$ cat config.mk
export PLATFORM = ihp-sg13g2
export DESIGN_NAME = axil_reg_cmd_seq_flat
export DESIGN_NICKNAME = d
export VERILOG_FILES = /design/src/rtl/axil_reg_pkg.sv /design/src/rtl/axil_reg_cmd_seq_if.sv /design/src/rtl/axil_single_xfer.sv /design/src/rtl/axil_reg_cmd_seq.sv /design/src/flat_wrapper.sv
export SDC_FILE = /design/constraint.sdc
export NUM_CORES = 1
export LEC_CHECK = 0
export ABC_AREA = 1
export BUFFER_PORTS_ARGS = -buffer_cell sg13g2_buf_2
export CORE_MARGIN = 20
export CORE_UTILIZATION = 25
export CTS_BUF_LIST = sg13g2_buf_16
export CTS_CLUSTER_DIAMETER = 100
export DETAILED_ROUTE_END_ITERATION = 16
export PLACE_DENSITY = 0.54
export SKIP_CTS_REPAIR_TIMING = 1
export SYNTH_ARGS = -nofsm -noshare
export SYNTH_HDL_FRONTEND = slang
export SYNTH_SLANG_ARGS = --single-unit
$ cat constraint.sdc
create_clock -name clk -period 10 [get_ports clk]
set_input_delay 2 -clock clk [delete_from_list [all_inputs] [get_ports clk]]
set_output_delay 2 -clock clk [all_outputs]
set_load 0.01 [all_outputs]
$ cat src/rtl/axil_reg_pkg.sv
// rtl/axil_reg_pkg.sv - register map, response codes and FSM states of the axil_reg_ctrl command sequencer
package axil_reg_pkg;

  localparam logic [31:0] REG_RD_ADDR = 32'h0000_0000;
  localparam logic [31:0] REG_RD_DATA = 32'h0000_0004;
  localparam logic [31:0] REG_WR_ADDR = 32'h0000_0008;
  localparam logic [31:0] REG_WR_DATA = 32'h0000_000C;

  localparam int          BUSY_BIT  = 31;
  localparam logic [1:0]  RESP_OKAY = 2'b00;

  typedef enum logic [2:0] {
    ST_IDLE, ST_WR_DATA, ST_WR_ADDR, ST_RD_ADDR, ST_POLL, ST_RD_DATA, ST_RESP
  } seq_state_t;

  typedef enum logic [2:0] {
    X_IDLE, X_WRITE, X_BRESP, X_RADDR, X_RDATA
  } xfer_state_t;

  // Address-register value that kicks off an access: busy bit set, byte address in the low half.
  function automatic logic [31:0] kick_word(input logic [15:0] addr);
    return {1'b1, 15'h0, addr};
  endfunction

endpackage

$ cat src/rtl/axil_reg_cmd_seq_if.sv
// rtl/axil_reg_cmd_seq_if.sv - AXI4-Lite bus between the sequencer and axil_reg_ctrl
interface axil_reg_cmd_seq_if;

  logic [31:0] awaddr;
  logic [2:0]  awprot;
  logic        awvalid;
  logic        awready;
  logic [31:0] wdata;
  logic [3:0]  wstrb;
  logic        wvalid;
  logic        wready;
  logic [1:0]  bresp;
  logic        bvalid;
  logic        bready;
  logic [31:0] araddr;
  logic [2:0]  arprot;
  logic        arvalid;
  logic        arready;
  logic [31:0] rdata;
  logic [1:0]  rresp;
  logic        rvalid;
  logic        rready;

  modport master (
    output awaddr, awprot, awvalid, input awready,
    output wdata, wstrb, wvalid, input wready,
    input bresp, bvalid, output bready,
    output araddr, arprot, arvalid, input arready,
    input rdata, rresp, rvalid, output rready
  );

  modport slave (
    input awaddr, awprot, awvalid, output awready,
    input wdata, wstrb, wvalid, output wready,
    output bresp, bvalid, input bready,
    input araddr, arprot, arvalid, output arready,
    output rdata, rresp, rvalid, input rready
  );

endinterface

$ cat src/rtl/axil_single_xfer.sv
// rtl/axil_single_xfer.sv - single-beat AXI4-Lite write/read engine with start/done/resp handshake
module axil_single_xfer
  import axil_reg_pkg::*;
(
  input  logic               clk,
  input  logic               rst,
  input  logic               start,
  input  logic               we,
  input  logic [31:0]        addr,
  input  logic [31:0]        wdata,
  input  logic [3:0]         wstrb,
  output logic               done,
  output logic [1:0]         resp,
  output logic [31:0]        rdata,
  axil_reg_cmd_seq_if.master m_axil
);

  xfer_state_t state;
  logic [31:0] addr_q;
  logic [31:0] wdata_q;
  logic [3:0]  wstrb_q;
  logic        awvalid_q;
  logic        wvalid_q;
  logic        bready_q;
  logic        arvalid_q;
  logic        rready_q;

  assign m_axil.awaddr  = addr_q;
  assign m_axil.awprot  = 3'h0;
  assign m_axil.awvalid = awvalid_q;
  assign m_axil.wdata   = wdata_q;
  assign m_axil.wstrb   = wstrb_q;
  assign m_axil.wvalid  = wvalid_q;
  assign m_axil.bready  = bready_q;
  assign m_axil.araddr  = addr_q;
  assign m_axil.arprot  = 3'h0;
  assign m_axil.arvalid = arvalid_q;
  assign m_axil.rready  = rready_q;

  always_ff @(posedge clk or posedge rst) begin
    if (rst) begin
      state     <= X_IDLE;
      addr_q    <= '0;
      wdata_q   <= '0;
      wstrb_q   <= '0;
      awvalid_q <= 1'b0;
      wvalid_q  <= 1'b0;
      bready_q  <= 1'b0;
      arvalid_q <= 1'b0;
      rready_q  <= 1'b0;
      done      <= 1'b0;
      resp      <= RESP_OKAY;
      rdata     <= '0;
    end else begin
      done <= 1'b0;
      case (state)
        X_IDLE: begin
          if (start) begin
            addr_q <= addr;
            if (we) begin
              wdata_q   <= wdata;
              wstrb_q   <= wstrb;
              awvalid_q <= 1'b1;
              wvalid_q  <= 1'b1;
              state     <= X_WRITE;
            end else begin
              arvalid_q <= 1'b1;
              state     <= X_RADDR;
            end
          end
        end
        X_WRITE: begin
          // AW and W retire independently; B is only opened once both have gone through.
          if (awvalid_q && m_axil.awready) awvalid_q <= 1'b0;
          if (wvalid_q && m_axil.wready)   wvalid_q  <= 1'b0;
          if ((!awvalid_q || m_axil.awready) && (!wvalid_q || m_axil.wready)) begin
            bready_q <= 1'b1;
            state    <= X_BRESP;
          end
        end
        X_BRESP: begin
          if (m_axil.bvalid) begin
            bready_q <= 1'b0;
            resp     <= m_axil.bresp;
            rdata    <= '0;
            done     <= 1'b1;
            state    <= X_IDLE;
          end
        end
        X_RADDR: begin
          if (m_axil.arready) begin
            arvalid_q <= 1'b0;
            rready_q  <= 1'b1;
            state     <= X_RDATA;
          end
        end
        X_RDATA: begin
          if (m_axil.rvalid) begin
            rready_q <= 1'b0;
            resp     <= m_axil.rresp;
            rdata    <= m_axil.rdata;
            done     <= 1'b1;
            state    <= X_IDLE;
          end
        end
        default: state <= X_IDLE;
      endcase
    end
  end

endmodule

$ cat src/rtl/axil_reg_cmd_seq.sv
// rtl/axil_reg_cmd_seq.sv - turns write/read commands into the axil_reg_ctrl register protocol
module axil_reg_cmd_seq
  import axil_reg_pkg::*;
#(
  parameter logic [31:0] BASE_ADDR  = 32'h44A0_0000,
  parameter int          POLL_LIMIT = 64,
  parameter int          POLL_GAP   = 4
) (
  input  logic               clk,
  input  logic               rst,
  input  logic               cmd_valid,
  output logic               cmd_ready,
  input  logic               cmd_write,
  input  logic [15:0]        cmd_addr,
  input  logic [31:0]        cmd_data,
  input  logic [3:0]         cmd_strb,
  output logic               rsp_valid,
  input  logic               rsp_ready,
  output logic [31:0]        rsp_data,
  output logic               rsp_err,
  output logic               rsp_timeout,
  axil_reg_cmd_seq_if.master m_axil
);

  localparam logic [15:0] POLL_LAST = 16'(POLL_LIMIT - 1);
  localparam logic [7:0]  GAP_LAST  = 8'(POLL_GAP);

  seq_state_t  state;
  logic        write_q;
  logic [15:0] addr_q;
  logic [7:0]  gap_cnt;
  logic [15:0] poll_cnt;
  logic        poll_rd;

  logic        x_start;
  logic        x_we;
  logic [31:0] x_addr;
  logic [31:0] x_wdata;
  logic [3:0]  x_wstrb;
  logic        x_done;
  logic [1:0]  x_resp;
  logic [31:0] x_rdata;

  axil_single_xfer u_xfer (
    .clk    (clk),
    .rst    (rst),
    .start  (x_start),
    .we     (x_we),
    .addr   (x_addr),
    .wdata  (x_wdata),
    .wstrb  (x_wstrb),
    .done   (x_done),
    .resp   (x_resp),
    .rdata  (x_rdata),
    .m_axil (m_axil)
  );

  always_ff @(posedge clk or posedge rst) begin
    if (rst) begin
      state       <= ST_IDLE;
      cmd_ready   <= 1'b0;
      rsp_valid   <= 1'b0;
      rsp_data    <= '0;
      rsp_err     <= 1'b0;
      rsp_timeout <= 1'b0;
      write_q     <= 1'b0;
      addr_q      <= '0;
      gap_cnt     <= '0;
      poll_cnt    <= '0;
      poll_rd     <= 1'b0;
      x_start     <= 1'b0;
      x_we        <= 1'b0;
      x_addr      <= '0;
      x_wdata     <= '0;
      x_wstrb     <= '0;
    end else begin
      x_start <= 1'b0;
      case (state)
        ST_IDLE: begin
          cmd_ready <= 1'b1;
          if (cmd_valid && cmd_ready) begin
            cmd_ready <= 1'b0;
            write_q   <= cmd_write;
            addr_q    <= cmd_addr;
            x_start   <= 1'b1;
            x_we      <= 1'b1;
            if (cmd_write) begin
              x_addr  <= BASE_ADDR + REG_WR_DATA;
              x_wdata <= cmd_data;
              x_wstrb <= cmd_strb;
              state   <= ST_WR_DATA;
            end else begin
              x_addr  <= BASE_ADDR + REG_RD_ADDR;
              x_wdata <= kick_word(cmd_addr);
              x_wstrb <= 4'hF;
              state   <= ST_RD_ADDR;
            end
          end
        end
        ST_WR_DATA: begin
          if (x_done) begin
            if (x_resp != RESP_OKAY) begin
              rsp_valid <= 1'b1;
              rsp_err   <= 1'b1;
              rsp_data  <= '0;
              state     <= ST_RESP;
            end else begin
              x_start <= 1'b1;
              x_we    <= 1'b1;
              x_addr  <= BASE_ADDR + REG_WR_ADDR;
              x_wdata <= kick_word(addr_q);
              x_wstrb <= 4'hF;
              state   <= ST_WR_ADDR;
            end
          end
        end
        ST_WR_ADDR, ST_RD_ADDR: begin
          if (x_done) begin
            if (x_resp != RESP_OKAY) begin
              rsp_valid <= 1'b1;
              rsp_err   <= 1'b1;
              rsp_data  <= '0;
              state     <= ST_RESP;
            end else begin
              gap_cnt  <= '0;
              poll_cnt <= '0;
              poll_rd  <= 1'b0;
              state    <= ST_POLL;
            end
          end
        end
        ST_POLL: begin
          // poll_rd separates the idle gap from an outstanding read of the address register.
          if (!poll_rd) begin
            if (gap_cnt == GAP_LAST) begin
              x_start <= 1'b1;
              x_we    <= 1'b0;
              x_addr  <= BASE_ADDR + (write_q ? REG_WR_ADDR : REG_RD_ADDR);
              poll_rd <= 1'b1;
            end else begin
              gap_cnt <= gap_cnt + 8'd1;
            end
          end else if (x_done) begin
            poll_rd <= 1'b0;
            gap_cnt <= '0;
            if (x_resp != RESP_OKAY) begin
              rsp_valid <= 1'b1;
              rsp_err   <= 1'b1;
              rsp_data  <= '0;
              state     <= ST_RESP;
            end else if (!x_rdata[BUSY_BIT]) begin
              if (write_q) begin
                rsp_valid <= 1'b1;
                rsp_data  <= '0;
                state     <= ST_RESP;
              end else begin
                x_start <= 1'b1;
                x_we    <= 1'b0;
                x_addr  <= BASE_ADDR + REG_RD_DATA;
                state   <= ST_RD_DATA;
              end
            end else if (poll_cnt == POLL_LAST) begin
              rsp_valid   <= 1'b1;
              rsp_timeout <= 1'b1;
              rsp_data    <= '0;
              state       <= ST_RESP;
            end else begin
              poll_cnt <= poll_cnt + 16'd1;
            end
          end
        end
        ST_RD_DATA: begin
          if (x_done) begin
            rsp_valid <= 1'b1;
            rsp_err   <= (x_resp != RESP_OKAY);
            rsp_data  <= (x_resp == RESP_OKAY) ? x_rdata : 32'h0;
            state     <= ST_RESP;
          end
        end
        ST_RESP: begin
          if (rsp_ready) begin
            rsp_valid   <= 1'b0;
            rsp_err     <= 1'b0;
            rsp_timeout <= 1'b0;
            rsp_data    <= '0;
            state       <= ST_IDLE;
          end
        end
        default: state <= ST_IDLE;
      endcase
    end
  end

endmodule

$ cat src/flat_wrapper.sv
// flat-port wrapper written by rule: the top's interface ports become plain ports
module axil_reg_cmd_seq_flat import axil_reg_pkg::*;
#(
  parameter logic [31:0] BASE_ADDR  = 32'h44A0_0000,
  parameter int          POLL_LIMIT = 64,
  parameter int          POLL_GAP   = 4
)
  (clk, rst, cmd_valid, cmd_ready, cmd_write, cmd_addr, cmd_data, cmd_strb, rsp_valid, rsp_ready, rsp_data, rsp_err, rsp_timeout, m_axil_awaddr, m_axil_awprot, m_axil_awvalid, m_axil_awready, m_axil_wdata, m_axil_wstrb, m_axil_wvalid, m_axil_wready, m_axil_bresp, m_axil_bvalid, m_axil_bready, m_axil_araddr, m_axil_arprot, m_axil_arvalid, m_axil_arready, m_axil_rdata, m_axil_rresp, m_axil_rvalid, m_axil_rready);
  axil_reg_cmd_seq_if m_axil_i ();
  input  logic clk;
  input  logic rst;
  input  logic cmd_valid;
  output logic cmd_ready;
  input  logic cmd_write;
  input  logic [15:0] cmd_addr;
  input  logic [31:0] cmd_data;
  input  logic [3:0] cmd_strb;
  output logic rsp_valid;
  input  logic rsp_ready;
  output logic [31:0] rsp_data;
  output logic rsp_err;
  output logic rsp_timeout;
  output wire logic [$bits(m_axil_i.awaddr)-1:0] m_axil_awaddr;
  output wire logic [$bits(m_axil_i.awprot)-1:0] m_axil_awprot;
  output wire logic [$bits(m_axil_i.awvalid)-1:0] m_axil_awvalid;
  input wire logic [$bits(m_axil_i.awready)-1:0] m_axil_awready;
  output wire logic [$bits(m_axil_i.wdata)-1:0] m_axil_wdata;
  output wire logic [$bits(m_axil_i.wstrb)-1:0] m_axil_wstrb;
  output wire logic [$bits(m_axil_i.wvalid)-1:0] m_axil_wvalid;
  input wire logic [$bits(m_axil_i.wready)-1:0] m_axil_wready;
  input wire logic [$bits(m_axil_i.bresp)-1:0] m_axil_bresp;
  input wire logic [$bits(m_axil_i.bvalid)-1:0] m_axil_bvalid;
  output wire logic [$bits(m_axil_i.bready)-1:0] m_axil_bready;
  output wire logic [$bits(m_axil_i.araddr)-1:0] m_axil_araddr;
  output wire logic [$bits(m_axil_i.arprot)-1:0] m_axil_arprot;
  output wire logic [$bits(m_axil_i.arvalid)-1:0] m_axil_arvalid;
  input wire logic [$bits(m_axil_i.arready)-1:0] m_axil_arready;
  input wire logic [$bits(m_axil_i.rdata)-1:0] m_axil_rdata;
  input wire logic [$bits(m_axil_i.rresp)-1:0] m_axil_rresp;
  input wire logic [$bits(m_axil_i.rvalid)-1:0] m_axil_rvalid;
  output wire logic [$bits(m_axil_i.rready)-1:0] m_axil_rready;
  assign m_axil_awaddr = m_axil_i.awaddr;
  assign m_axil_awprot = m_axil_i.awprot;
  assign m_axil_awvalid = m_axil_i.awvalid;
  assign m_axil_i.awready = m_axil_awready;
  assign m_axil_wdata = m_axil_i.wdata;
  assign m_axil_wstrb = m_axil_i.wstrb;
  assign m_axil_wvalid = m_axil_i.wvalid;
  assign m_axil_i.wready = m_axil_wready;
  assign m_axil_i.bresp = m_axil_bresp;
  assign m_axil_i.bvalid = m_axil_bvalid;
  assign m_axil_bready = m_axil_i.bready;
  assign m_axil_araddr = m_axil_i.araddr;
  assign m_axil_arprot = m_axil_i.arprot;
  assign m_axil_arvalid = m_axil_i.arvalid;
  assign m_axil_i.arready = m_axil_arready;
  assign m_axil_i.rdata = m_axil_rdata;
  assign m_axil_i.rresp = m_axil_rresp;
  assign m_axil_i.rvalid = m_axil_rvalid;
  assign m_axil_rready = m_axil_i.rready;
  axil_reg_cmd_seq #(.BASE_ADDR(BASE_ADDR), .POLL_LIMIT(POLL_LIMIT), .POLL_GAP(POLL_GAP)) u_core (.clk(clk), .rst(rst), .cmd_valid(cmd_valid), .cmd_ready(cmd_ready), .cmd_write(cmd_write), .cmd_addr(cmd_addr), .cmd_data(cmd_data), .cmd_strb(cmd_strb), .rsp_valid(rsp_valid), .rsp_ready(rsp_ready), .rsp_data(rsp_data), .rsp_err(rsp_err), .rsp_timeout(rsp_timeout), .m_axil(m_axil_i));
endmodule
Word level (Yosys, flattened, before mapping) --
Index checks and enable logic that the tools add are counted.
Word-level totals: bits in registers 262, bits in latches 0, memory bits (writable) 0, ROM bits 0, bits of input ports 98, memories kept 0
Operators by class: add/sub/neg operators 3, multipliers 0, divide/modulo/power cells 0, magnitude comparators 0, equal/unequal tests 44, shift-type cells 0, mux-type cells 142, bitwise operators 0, reduce and logical (&&, ||, !) cells 43
Operators with widths (number):
- $mux 32 | 26
- $pmux 32 s2 | 2
- $pmux 32 s4 | 1
- $mux 16 | 7
- $pmux 32 s3 | 1
- $mux 1 | 54
- $mux 3 | 16
- $mux 8 | 5
- $ne 2x2->1 const B | 17
- $add 31x32->32 const A | 1
- $pmux 16 s2 | 1
- $mux 4 | 6
- $reduce_and 4->1 | 5
- $pmux 3 s6 | 1
- $reduce_and 9->1 | 2
- $reduce_bool 2->1 | 9
- $add 16x1->16 const B | 1
- $eq 16x6->1 const B | 1
- $pmux 1 s2 | 8
- $pmux 8 s2 | 1
- $reduce_and 8->1 | 2
- $pmux 3 s5 | 1
- $reduce_and 3->1 | 5
- $ne 2x1->1 const B | 7
- other kinds (26) | 52

Depth between registers and ports, before layout --
Gate-level depths: netlist of the first run.
depth after elaboration 7, gate-level depth with buffers 13, mapped depth without buffers 11

Hierarchy --
Synthesis of the first run repeated with hierarchy kept, for this count alone.
Unflattened totals: cell total of the unflattened synthesis 1174, area, all modules 19755.1 um^2
By module, submodules not included:
- axil_reg_cmd_seq | instances 1, cells an instance 691, area an instance 11013.4 um^2, sequential area each 5976.6 um^2
- axil_single_xfer | instances 1, cells an instance 483, area an instance 8741.8 um^2, sequential area each 5437.8 um^2

Least setup slack after synthesis of the first run --
Ideal clock, no wire load.
path kind in2reg, from input cmd_valid, to register u_core.x_wdata[0], arrival 2672 ps, data required time 9878 ps, slack 7206 ps, cell stages on the path 8, buffers on the path 2, path through nand2_1 nor2b_2 nor2b_1 nand2_1 buf_8 inv_4 buf_8 mux2_1
Between the ends: word-level cells in the longest chain between the ends 3
RTL lines:
- start: declaration | RTL line flat_wrapper.sv:12 | input logic cmd_valid;
- $logic_and 1x1->1 | RTL line axil_reg_cmd_seq.sv:81 | if (cmd_valid && cmd_ready) begin
- $ne 2x1->1 (no source line)
- $reduce_and 4->1 (no source line)
- end signal: assignment | RTL line axil_reg_cmd_seq.sv:89 | x_wdata <= cmd_data;
- end signal: assignment | RTL line axil_reg_cmd_seq.sv:94 | x_wdata <= kick_word(cmd_addr);
- end signal: assignment | RTL line axil_reg_cmd_seq.sv:111 | x_wdata <= kick_word(addr_q);
- end: declaration | RTL line axil_reg_cmd_seq.sv:38 | logic [31:0] x_wdata;
Every way passes these cells. A chain may end at the register's enable or synchronous reset.

==> flow_summary.yaml, run 1 <==
clock_network:
  cts_max_level: 2
  cts_root_buf: "buf_16"
  clk_latency_ns: 0.25
  tritoncts: "built"
  cts.sinks: 204
  numCtsBuffers: 32
  path_clk_slew_ns: 0.03
  clk_path_buf_depth: 3
logic_synthesis:
  synth_xor_area_frac: 0.000841
  synthCells: 1032
  synthDistinctLibCells: 31
  synth-seq-area-share: 0.579
  synth_area_per_cell_um2: 16.7
  synth_seq_cells: 204
  synth_compound_area_frac: 0.113
  muxShareOfSynthArea: 0.0484
  yosys.area_share.simple: 0.153
  synth_comb_area_leader: "simple AND/OR/NAND/NOR gates"
  yosys_warnings: 1
  syn_area_mm2: 0.0173
finish:
  final_area_mm2: 0.0206
  antenna_cells: 0
  layout-drive-gt1-share: 0.194
  nNetsFinal: 1382
  area_delta_synth_final_pct: 19.1
worst_setup_path:
  worstRegToRegCells: 13
  crit_family: "buffers and inverters"
  worst-r2r-setup-slack_ns: 7.97
  r2r_start: "u_core.u_xfer.resp[0]$_DFFE_PP0P_"
  worstPathArrival_ns: 3.57
  cp-end-kind: "async pin"
  slowest_delay_ns: 0.25
  r2r_end: "u_core.rsp_data[16]$_DFFE_PP0P_"
  crit_buf_inv: 8
  crit_path_top_delay_cell: "buf_1"
  crit_fanout: 8
  crit_end: "u_core.rsp_data[3]$_DFFE_PP0P_"
  path_common_cell: "buf_1"
  crit_cells: 8
  critPathLaunchType: "input pin"
  critPathKind: "in -> async"
  crit_path_cell_trace: "buf_2, inv_1, buf_1, buf_1, buf_1, buf_1, buf_1, buf_1"
  cp.required_ns: 10.06
  startpoint: "rst"
routing:
  drtIter0Drc: 152
  dr_total_vias: 7233
  drt_pass1_iterations: 4
  wl_um: 37600
  drc: 0
  drtAntennaViolNets: 0
  wire_per_inst_um: 29.2
  vias_per_cell: 5.62
timing:
  relSlewSlack: 0.852
  setup_viol: 0
  fin_skew_ns: 0.00807
  drv_fanout: 0
  tightest_slew_ns: 0.372
  rsz0062_at_grt: "no"
  setup_slack_ns: 6.50
  fin_crit_sh: 0.350
  setup-tns-final_ns: 0
  fin_hold_ws_ns: 0.286
  final_hold_viol_count: 0
  slew_viol_final: 0
  max_freq_mhz: 285
  period_needed_ns: 3.50
hold_path:
  hp-class: "reg -> reg"
  whs_path_depth: 2
global_route:
  antenna_found_initial: 0
  grt_overflow: 0
  grt_pass1_vias: 8150
  grt_pass1_wl_um: 56700
  grtUsageTotal: 0.0528
  grt_max_degree: 9
die:
  core-area_mm2: 0.0674
  die_w_um: 303
  rows: 68
  initial_core_util: 0.256
  ios: 245
  die-area_mm2: 0.0916
  die_h_um: 303
  n_tap_cell: 0
place:
  place_hpwl_um: 30400
  dp_slack_ns: 6.21
  port_buffers: 186
  gp_congestion: 0.589
  place_area_mm2: 0.0190
power_and_ir_drop:
  peakVddDrop_mv: 3.45
  p_leak_nw: 3030
  p_per_area_mw_per_mm2: 147
flow_run:
  drv_cap: 0
outcome:
  status: "complete, no violations"
-- report_power, final --
part / switching, W / internal, W
clock: 0.000250 / 0.000509
combinational: 0.000379 / 0.000256
sequential: 0.0000997 / 0.00152
-- cell families after synthesis --
family / count (synthesis)
buf+inv: 250
simple gates: 322
other cells: 1
compound gates: 208
xor+xnor: 1
flops: 204
mux: 46
-- placed cells by master (no fill, tap or decap), drive strengths merged --
| cell | instances |
|---|---|
| dfrbpq | 204 |
| a221oi | 2 |
| inv | 136 |
| o21ai | 111 |
| nand2b | 8 |
| nand3b | 2 |
| a22oi | 14 |
| nand3 | 69 |
| nand4 | 7 |
| nor2b | 6 |
| nor2 | 80 |
| nor4 | 1 |
| nand2 | 128 |
| xnor2 | 1 |
| tielo | 58 |
| a21o | 6 |
| nor3 | 20 |
| mux2 | 46 |
| a21oi | 75 |
| and2 | 1 |
| buf | 311 |
-- cells in the mapped netlist --
cell      number  area share
buf_4          6      0.0050
buf_1         86       0.036
nor2_2         8      0.0050
inv_4          1     0.00063
nor3_1        17      0.0089
nand4_1        7      0.0044
buf_8          9       0.012
o21ai_1      111       0.058
nor3_2         3      0.0028
a221oi_1       2      0.0017
dfrbpq_1     204        0.58
a21oi_1       73       0.038
nand2_2        7      0.0044
nand2b_1       8      0.0042
and2_1         1     0.00053
nor2b_1        5      0.0026
inv_2          7      0.0029
inv_1        127       0.040
a21oi_2        2      0.0017
nand3_1       69       0.036
nand2_1      121       0.051
xnor2_1        1     0.00084
nor4_1         1     0.00063
nor2b_2        1     0.00074
a21o_1         6      0.0044
nor2_1        72       0.030
tielo          1     0.00042
nand3b_1       2      0.0015
mux2_1        46       0.048
buf_2         14      0.0074
a22oi_1       14      0.0088
-- final cells by class --
type                       instances  area, µm²
sequential                       204       9990
inverter                         135        753
timing repair buffer             276       2340
clock buffer                      35       1590
fill                            4475      46800
tie                               58        421
multi-input combinational        577       5450
clock inverter                     1       5.44
-- tightest hold or removal path, cell delays in order, from the launching register on --
cell,delay (ns)
dfrbpq_1,0.17
nand2_1,0.04
o21ai_1,0.04
-- metal layers --
metal,wire (µm),global-route usage
Metal2,17100,0.107
Metal3,20400,0.104
Metal4,81,0
Metal5,0,0
-- how the worst min path moves through the flow --
stage / end / from / slack, ns
after floorplan: u_core.x_addr[26]$_DFFE_PP0P_ / u_core.x_addr[26]$_DFFE_PP0P_ / 0.27
after global placement: u_core.u_xfer.rdata[26]$_DFFE_PP0P_ / u_core.u_xfer.rdata[26]$_DFFE_PP0P_ / 0.28
after detailed placement: u_core.u_xfer.rdata[27]$_DFFE_PP0P_ / u_core.u_xfer.rdata[27]$_DFFE_PP0P_ / 0.28
after CTS: u_core.u_xfer.m_axil.wdata[22]$_DFFE_PP0P_ / u_core.x_wdata[22]$_DFFE_PP0P_ / 0.29
after global routing: u_core.rsp_data[2]$_DFFE_PP0P_ / u_core.rsp_data[2]$_DFFE_PP0P_ / 0.30
final: u_core.rsp_data[10]$_DFFE_PP0P_ / u_core.rsp_data[10]$_DFFE_PP0P_ / 0.29
-- state kept, by name, indices dropped and copies added, names as in the netlist, 2 cells and up --
register	cells
u_core.u_xfer.m_axil.wstrb	4
u_core.poll_cnt	16
u_core.gap_cnt	8
u_core.u_xfer.rdata	32
u_core.x_addr	3
u_core.u_xfer.m_axil.araddr	3
u_core.x_wdata	32
u_core.x_wstrb	4
u_core.rsp_data	32
u_core.u_xfer.state	3
u_core.u_xfer.m_axil.wdata	32
u_core.addr_q	16
u_core.u_xfer.resp	2
u_core.state	3
-- through the flow --
step / utilization / power, W / cells
finish: 0.305 / 0.00301 / 1286
global route: 0.305 / 0.00316 / 1286
CTS: 0.305 / 0.00304 / 1286
detailed placement: 0.281 / 0.00227 / 1250
global placement: 0.281 / 0.00226 / 1250
floorplan: - / 0.00208 / 1089
Power figures use the tool's default switching activity.
==> inputs of run 2 (changes only) <==
--- a/config.mk
+++ b/config.mk
@@ -5,7 +5,7 @@
 export SDC_FILE = /design/constraint.sdc
 export NUM_CORES = 1
 export LEC_CHECK = 0
-export ABC_AREA = 1
+export ABC_AREA = 0
 export BUFFER_PORTS_ARGS = -buffer_cell sg13g2_buf_2
 export CORE_MARGIN = 20
 export CORE_UTILIZATION = 25
==> constraint.sdc (replaced) <==
create_clock -name clk -period 3.6 [get_ports clk]
set_input_delay 0.72 -clock clk [delete_from_list [all_inputs] [get_ports clk]]
set_output_delay 0.72 -clock clk [all_outputs]
set_load 0.01 [all_outputs]
==> run 2 against run 1 <==
Effect of this change:
- power grew to 2.7 times the previous value
- global-route usage shrank 0.24 points
- setup slack lost 5.0 ns
- sequential cell count is the same
- routed wire length shrank 1.8%
- synthesized cell count shrank 7.5%
- final area grew 1.1%
- die area grew 1.8%
- critical path depth shrank 1
- sequential share of layout area shrank 0.52 points
- clock power grew to 2.7 times the previous value
- largest power group unchanged
==> flow_summary.yaml, run 2 <==
place:
  gp_congestion: 0.579
  place_hpwl_um: 29200
  port_buffers: 186
timing:
  max_freq_mhz: 469
  fin_skew_ns: 0.0113
  slew_viol_final: 0
  period_needed_ns: 2.13
  fin_crit_sh: 0.593
  rsz0062_at_grt: "no"
  drv_fanout: 0
  relSlewSlack: 0.762
  tightest_slew_ns: 0.598
  setup-tns-final_ns: 0
  final_hold_viol_count: 0
  setup_viol: 0
die:
  core-area_mm2: 0.0691
  ios: 245
  die_h_um: 305
  initial_core_util: 0.255
  rows: 69
  die_w_um: 305
  n_tap_cell: 0
  die-area_mm2: 0.0932
finish:
  multi_input_area_mm2: 0.00607
  nNetsFinal: 1287
  final_common_cell: "dfrbpq_1"
  fin_util: 0.301
  layout-drive-gt1-share: 0.194
  seq_area_mm2: 0.00999
  antenna_cells: 0
  area_delta_synth_final_pct: 18.0
  nFillCells: 4548
  final_cell_mix: "dfrbpq_1 (204), buf_2 (186), mux2_1 (106)"
logic_synthesis:
  synth_area_per_cell_um2: 18.4
  syn_area_mm2: 0.0176
  ys_top_cells_by_area: "dfrbpq_1 (57%), mux2_1 (11%), o21ai_1 (5.3%)"
  synthDistinctLibCells: 36
  yosys_warnings: 1
  synthTopCellsByCount: "dfrbpq_1 (204), buf_1 (109), mux2_1 (106)"
  yosysTopAreaCell: "dfrbpq_1"
  synthCells: 955
  synth.most_common_cell: "dfrbpq_1"
  synth-seq-area-share: 0.568
  synth-main-ff-cell: "dfrbpq_1"
  yosys.area.top_type_share: 0.568
  synth_seq_cells: 204
worst_setup_path:
  critPathLaunchType: "flop"
  crit_fanout: 8
  cp.required_ns: 3.73
  crit_path_cell_trace: "and4_1, nand3_1, o21ai_1, o21ai_1, buf_1, buf_1, mux2_1"
  crit_buf_inv: 2
  critPathKind: "reg -> reg"
  crit_path_top_delay_cell: "o21ai_1"
  r2r_start: "u_core.poll_cnt[1]$_DFFE_PP0P_"
  cp-end-kind: "flop"
  worstPathArrival_ns: 2.26
  startpoint: "u_core.poll_cnt[1]$_DFFE_PP0P_"
  slowest_delay_ns: 0.39
  crit_family: "compound AO/OA/AOI/OAI gates"
clock_network:
  cts_root_buf: "buf_16"
  numCtsBuffers: 32
  tritoncts: "built"
  clk_latency_ns: 0.25
  cts_max_level: 2
  path_clk_slew_ns: 0.03
  clk_path_buf_depth: 3
  cts.sinks: 204
hold_path:
  hp-class: "reg -> reg"
  min-delay-start: "u_core.u_xfer.rdata[22]$_DFFE_PP0P_"
routing:
  drt_pass1_iterations: 4
  dr_wl_metal4_um: 199
  wl_um: 36900
  drtIter0Drc: 207
  vias_per_cell: 5.77
  wl_metal2_um: 17600
  wl_metal3_um: 19100
  drc: 0
  dr_total_vias: 6885
  wire_per_inst_um: 30.9
  drtAntennaViolNets: 0
power_and_ir_drop:
  p_per_area_mw_per_mm2: 386
  peakVddDrop_mv: 3.48
  p_leak_nw: 3140
global_route:
  grtUsageTotal: 0.0504
  grt_max_degree: 9
  antenna_found_initial: 0
  grt_pass1_wl_um: 54800
  grt_overflow: 0
  grt_pass1_vias: 7698
flow_run:
  drv_cap: 0
outcome:
  status: "complete, no violations"
==> run 2: changes by cell type after synthesis, moves of 9 or more <==
cell     before  now
a21oi_1      73   39
a22oi_1      14   23
and2_1        1   59
buf_1        86  109
inv_1       127   64
mux2_1       46  106
nand2_1     121   64
nand3_1      69   36
nor2_1       72   28
nor3_1       17    7
==> run 2: worst register-to-register path, delay by kind of cell (launching register included) <==
kind	cells	stage delay, ns
AOI/OAI and AO/OA	2	0.72
DFF	1	0.21
buffers and inverters	2	0.46
and+or+nand+nor	2	0.47
muxes	1	0.17
==> run 2: final timing paths <==
| path | endpoint | slack [ns] | depth (start not counted) |
|---|---|---|---|
| setup / recovery | u_core.rsp_data[8]$_DFFE_PP0P_ | 1.47 | 7 |
| hold / removal | u_core.u_xfer.rdata[22]$_DFFE_PP0P_ | 0.28 | 2 |
| setup reg to reg | u_core.rsp_data[8]$_DFFE_PP0P_ | 1.47 | 7 |
| hold reg to reg | u_core.u_xfer.rdata[22]$_DFFE_PP0P_ | 0.28 | 2 |
| max in group asynchronous | u_core.u_xfer.m_axil.wdata[12]$_DFFE_PP0P_ | 1.97 | 6 |
| min in group asynchronous | u_core.x_addr[2]$_DFFE_PP0P_ | 0.71 | 2 |
==> run 2: through the flow <==
stage	area [µm²]	setup slack, ns	total power [W]	hold slack [ns]	std cells
4_1_cts	20800	1.45	0.00810	0.282	1193
2_1_floorplan	18000	0.917	0.00553	0.261	1012
5_1_grt	20800	1.28	0.00839	0.289	1193
3_3_place_gp	19200	1.29	0.00599	0.273	1155
6_report	20800	1.47	0.00803	0.278	1193
3_5_place_dp	19200	1.30	0.00600	0.275	1155
==> run 2: routing by layer <==
| layer | up-vias | share of wire | track usage |
|---|---|---|---|
| Metal5 | - | 0 | 0 |
| Metal4 | 0 | 0.0054 | 0.00110 |
| Metal3 | 27 | 0.52 | 0.0943 |
| Metal2 | 3109 | 0.48 | 0.107 |
| Metal1 | 3749 | - | - |
==> run 2: logic make-up (layout without fill, tap and decap cells) <==
family          count (synthesis)  after routing  share of synthesized area
simple gates                  255            255                      0.130
mux                           106            106                      0.109
xor+xnor                        3              3                    0.00247
other cells                     1             58                   0.000412
flops                         204            204                      0.568
compound gates                186            186                      0.103
buf+inv                       200            381                     0.0868
==> run 2: area by class of cell <==
type | instances | share of cell area
Sequential cell | 204 | 0.481
Multi-Input combinational cell | 550 | 0.292
Timing Repair Buffer | 278 | 0.113
Clock buffer | 34 | 0.0742
Tie cell | 58 | 0.0203
Inverter | 65 | 0.0172
Clock inverter | 4 | 0.00140
==> run 2: where the power goes <==
group / total (W) / switching [W] / internal (W)
Clock: 0.00208 / 0.000697 / 0.00138
Sequential: 0.00433 / 0.000279 / 0.00405
Combinational: 0.00162 / 0.000831 / 0.000790
Total: 0.00803 / 0.00181 / 0.00622
==> inputs of run 3 (changes only) <==
--- a/config.mk
+++ b/config.mk
@@ -5,7 +5,7 @@
 export SDC_FILE = /design/constraint.sdc
 export NUM_CORES = 1
 export LEC_CHECK = 0
-export ABC_AREA = 0
+export ABC_AREA = 1
 export BUFFER_PORTS_ARGS = -buffer_cell sg13g2_buf_2
 export CORE_MARGIN = 20
 export CORE_UTILIZATION = 25
==> constraint.sdc (replaced) <==
create_clock -name clk -period 2 [get_ports clk]
set_input_delay 0.4 -clock clk [delete_from_list [all_inputs] [get_ports clk]]
set_output_delay 0.4 -clock clk [all_outputs]
set_load 0.01 [all_outputs]
==> run 3 against run 2 <==
Effect of this change:
- sequential cell count unchanged
- global-route usage up 0.50 points
- critical path type unchanged
- final area down 0.26%
- clock power up 76%
- combinational power up 110%
- non-clock buffer count up 17
- core utilization up 0.70 points
- power up 88%
- worst hold slack better by 0.0092 ns
- clock-buffer cell count down 1
==> flow_summary.yaml, run 3 (synthesized netlist as in run 1, its figures left out) <==
clock_network:
  cts_max_level: 2
  clk_path_buf_depth: 3
  cts.sinks: 204
  numCtsBuffers: 31
  cts_root_buf: "buf_16"
  clk_latency_ns: 0.25
  tritoncts: "built"
  path_clk_slew_ns: 0.02
routing:
  dr_total_vias: 7303
  drtAntennaViolNets: 0
  wl_metal2_um: 18300
  wl_um: 39400
  drc: 0
  wl_metal3_um: 20900
  drt_pass1_iterations: 4
  dr_wl_metal4_um: 153
  vias_per_cell: 5.60
  wire_per_inst_um: 30.2
  drtIter0Drc: 242
  highest_layer: "Metal4"
power_and_ir_drop:
  clock_power_share: 0.242
  peakVddDrop_mv: 8.45
  combPwrFrac: 0.221
  p_leak_nw: 3010
  switchingPower_w: 0.00371
  p_per_area_mw_per_mm2: 728
  pwr-share-seq: 0.536
  p_int_w: 0.0114
  swShare: 0.246
finish:
  final_common_cell: "dfrbpq_1"
  nNetsFinal: 1400
  area_delta_synth_final_pct: 20.1
  fin_cells: 1304
  fin_util: 0.308
  final_cell_mix: "dfrbpq_1 (204), buf_2 (195), inv_1 (127)"
  antenna_cells: 0
  layout-drive-gt1-share: 0.204
global_route:
  grt_pass1_wl_um: 59100
  antenna_found_initial: 1
  grt_max_degree: 9
  grt_pass1_vias: 8197
  grt_overflow: 0
  grtUsageTotal: 0.0554
place:
  port_buffers: 186
  place_hpwl_um: 31800
  gp_congestion: 0.597
  post-place-cells: 1269
timing:
  setup-tns-final_ns: 0
  fin_skew_ns: 0.00641
  drv_fanout: 0
  rsz0062_at_grt: "no"
  relSlewSlack: 0.863
  slew_viol_final: 0
  period_needed_ns: 1.65
  setup_viol: 0
  max_freq_mhz: 605
  final_hold_viol_count: 0
  fin_crit_sh: 0.826
  tightest_slew_ns: 0.344
die:
  core-area_mm2: 0.0674
  ios: 245
  die-area_mm2: 0.0916
  n_tap_cell: 0
  rows: 68
  initial_core_util: 0.256
  die_w_um: 303
  die_h_um: 303
hold_path:
  hp-class: "reg -> reg"
worst_setup_path:
  crit_family: "simple AND/OR/NAND/NOR gates"
  slowest_delay_ns: 0.24
  crit_fanout: 8
  crit_buf_inv: 4
  crit_path_cell_trace: "nor2_1, inv_1, nand2_1, nor2b_1, nand2_1, inv_4, buf_1, buf_1, nand3_1, o21ai_1"
  cp.required_ns: 2.12
  critPathKind: "reg -> reg"
  critPathLaunchType: "flop"
  worstPathArrival_ns: 1.77
  cp-end-kind: "flop"
  crit_path_top_delay_cell: "nor2_1"
outcome:
  status: "complete, no violations"
flow_run:
  drv_cap: 0
run 3: cell types whose count changed in the layout (fill, tap and decap cells not counted), sizes merged, moves of 9 or more:
cell and change:
inv +68, a22oi -9, buf +16, a21oi +35
nor3 +11, and2 -58, nand3 +33, mux2 -60
nor2 +50, nand2 +64
run 3: cell type report:
type / count / area [µm²]
clock inverters: 2 / 16.3
tie cells: 58 / 421
repair buffers: 295 / 2580
multi-input cells: 577 / 5450
flip-flops and latches: 204 / 9990
inverters: 135 / 758
fillers: 4509 / 46600
clock buffers: 33 / 1500
run 3: path summary, 6_finish.rpt:
kind,cells past startpoint,end,startpoint,slack (ns)
setup / recovery,10,u_core.x_wdata[17]$_DFFE_PP0P_,u_core.u_xfer.resp[0]$_DFFE_PP0P_,0.35
min in group asynchronous,3,u_core.u_xfer.rdata[24]$_DFFE_PP0P_,rst,0.52
setup reg to reg,10,u_core.x_wdata[17]$_DFFE_PP0P_,u_core.u_xfer.resp[0]$_DFFE_PP0P_,0.35
max in group asynchronous,5,u_core.addr_q[11]$_DFFE_PP0P_,rst,0.99
hold / removal,2,u_core.u_xfer.rdata[19]$_DFFE_PP0P_,u_core.u_xfer.rdata[19]$_DFFE_PP0P_,0.29
hold reg to reg,2,u_core.u_xfer.rdata[19]$_DFFE_PP0P_,u_core.u_xfer.rdata[19]$_DFFE_PP0P_,0.29
run 3: metrics by stage:
stage | setup slack [ns] | area [µm²] | hold slack (ns) | total power [W]
after floorplan | 0.497 | 17700 | 0.266 | 0.0103
after global placement | 0.381 | 19200 | 0.277 | 0.0115
after detailed placement | 0.345 | 19200 | 0.280 | 0.0115
after CTS | 0.339 | 20700 | 0.281 | 0.0152
after global routing | 0.153 | 20700 | 0.292 | 0.0158
final | 0.347 | 20700 | 0.287 | 0.0151
run 3: power groups by stage:
stage / Clock (W) / Sequential, W / Combinational (W)
after floorplan: 0 / 0.00808 / 0.00225
after global placement: 0 / 0.00814 / 0.00335
after detailed placement: 0 / 0.00815 / 0.00338
after CTS: 0.00371 / 0.00811 / 0.00340
after global routing: 0.00386 / 0.00821 / 0.00378
final: 0.00366 / 0.00809 / 0.00334
run 3: routing by layer:
layer	vias to the layer above	global-route usage
Metal5	-	0
Metal1	3955	-
Metal2	3305	0.115
Metal3	43	0.107
Metal4	0	0
run 3: worst reg2reg max path: stages (launching register included):
cell and delay [ns]:
dfrbpq_1 0.17, nor2_1 0.24, inv_1 0.17, nand2_1 0.09
nor2b_1 0.14, nand2_1 0.18, inv_4 0.09, buf_1 0.13
buf_1 0.16, nand3_1 0.09, o21ai_1 0.05
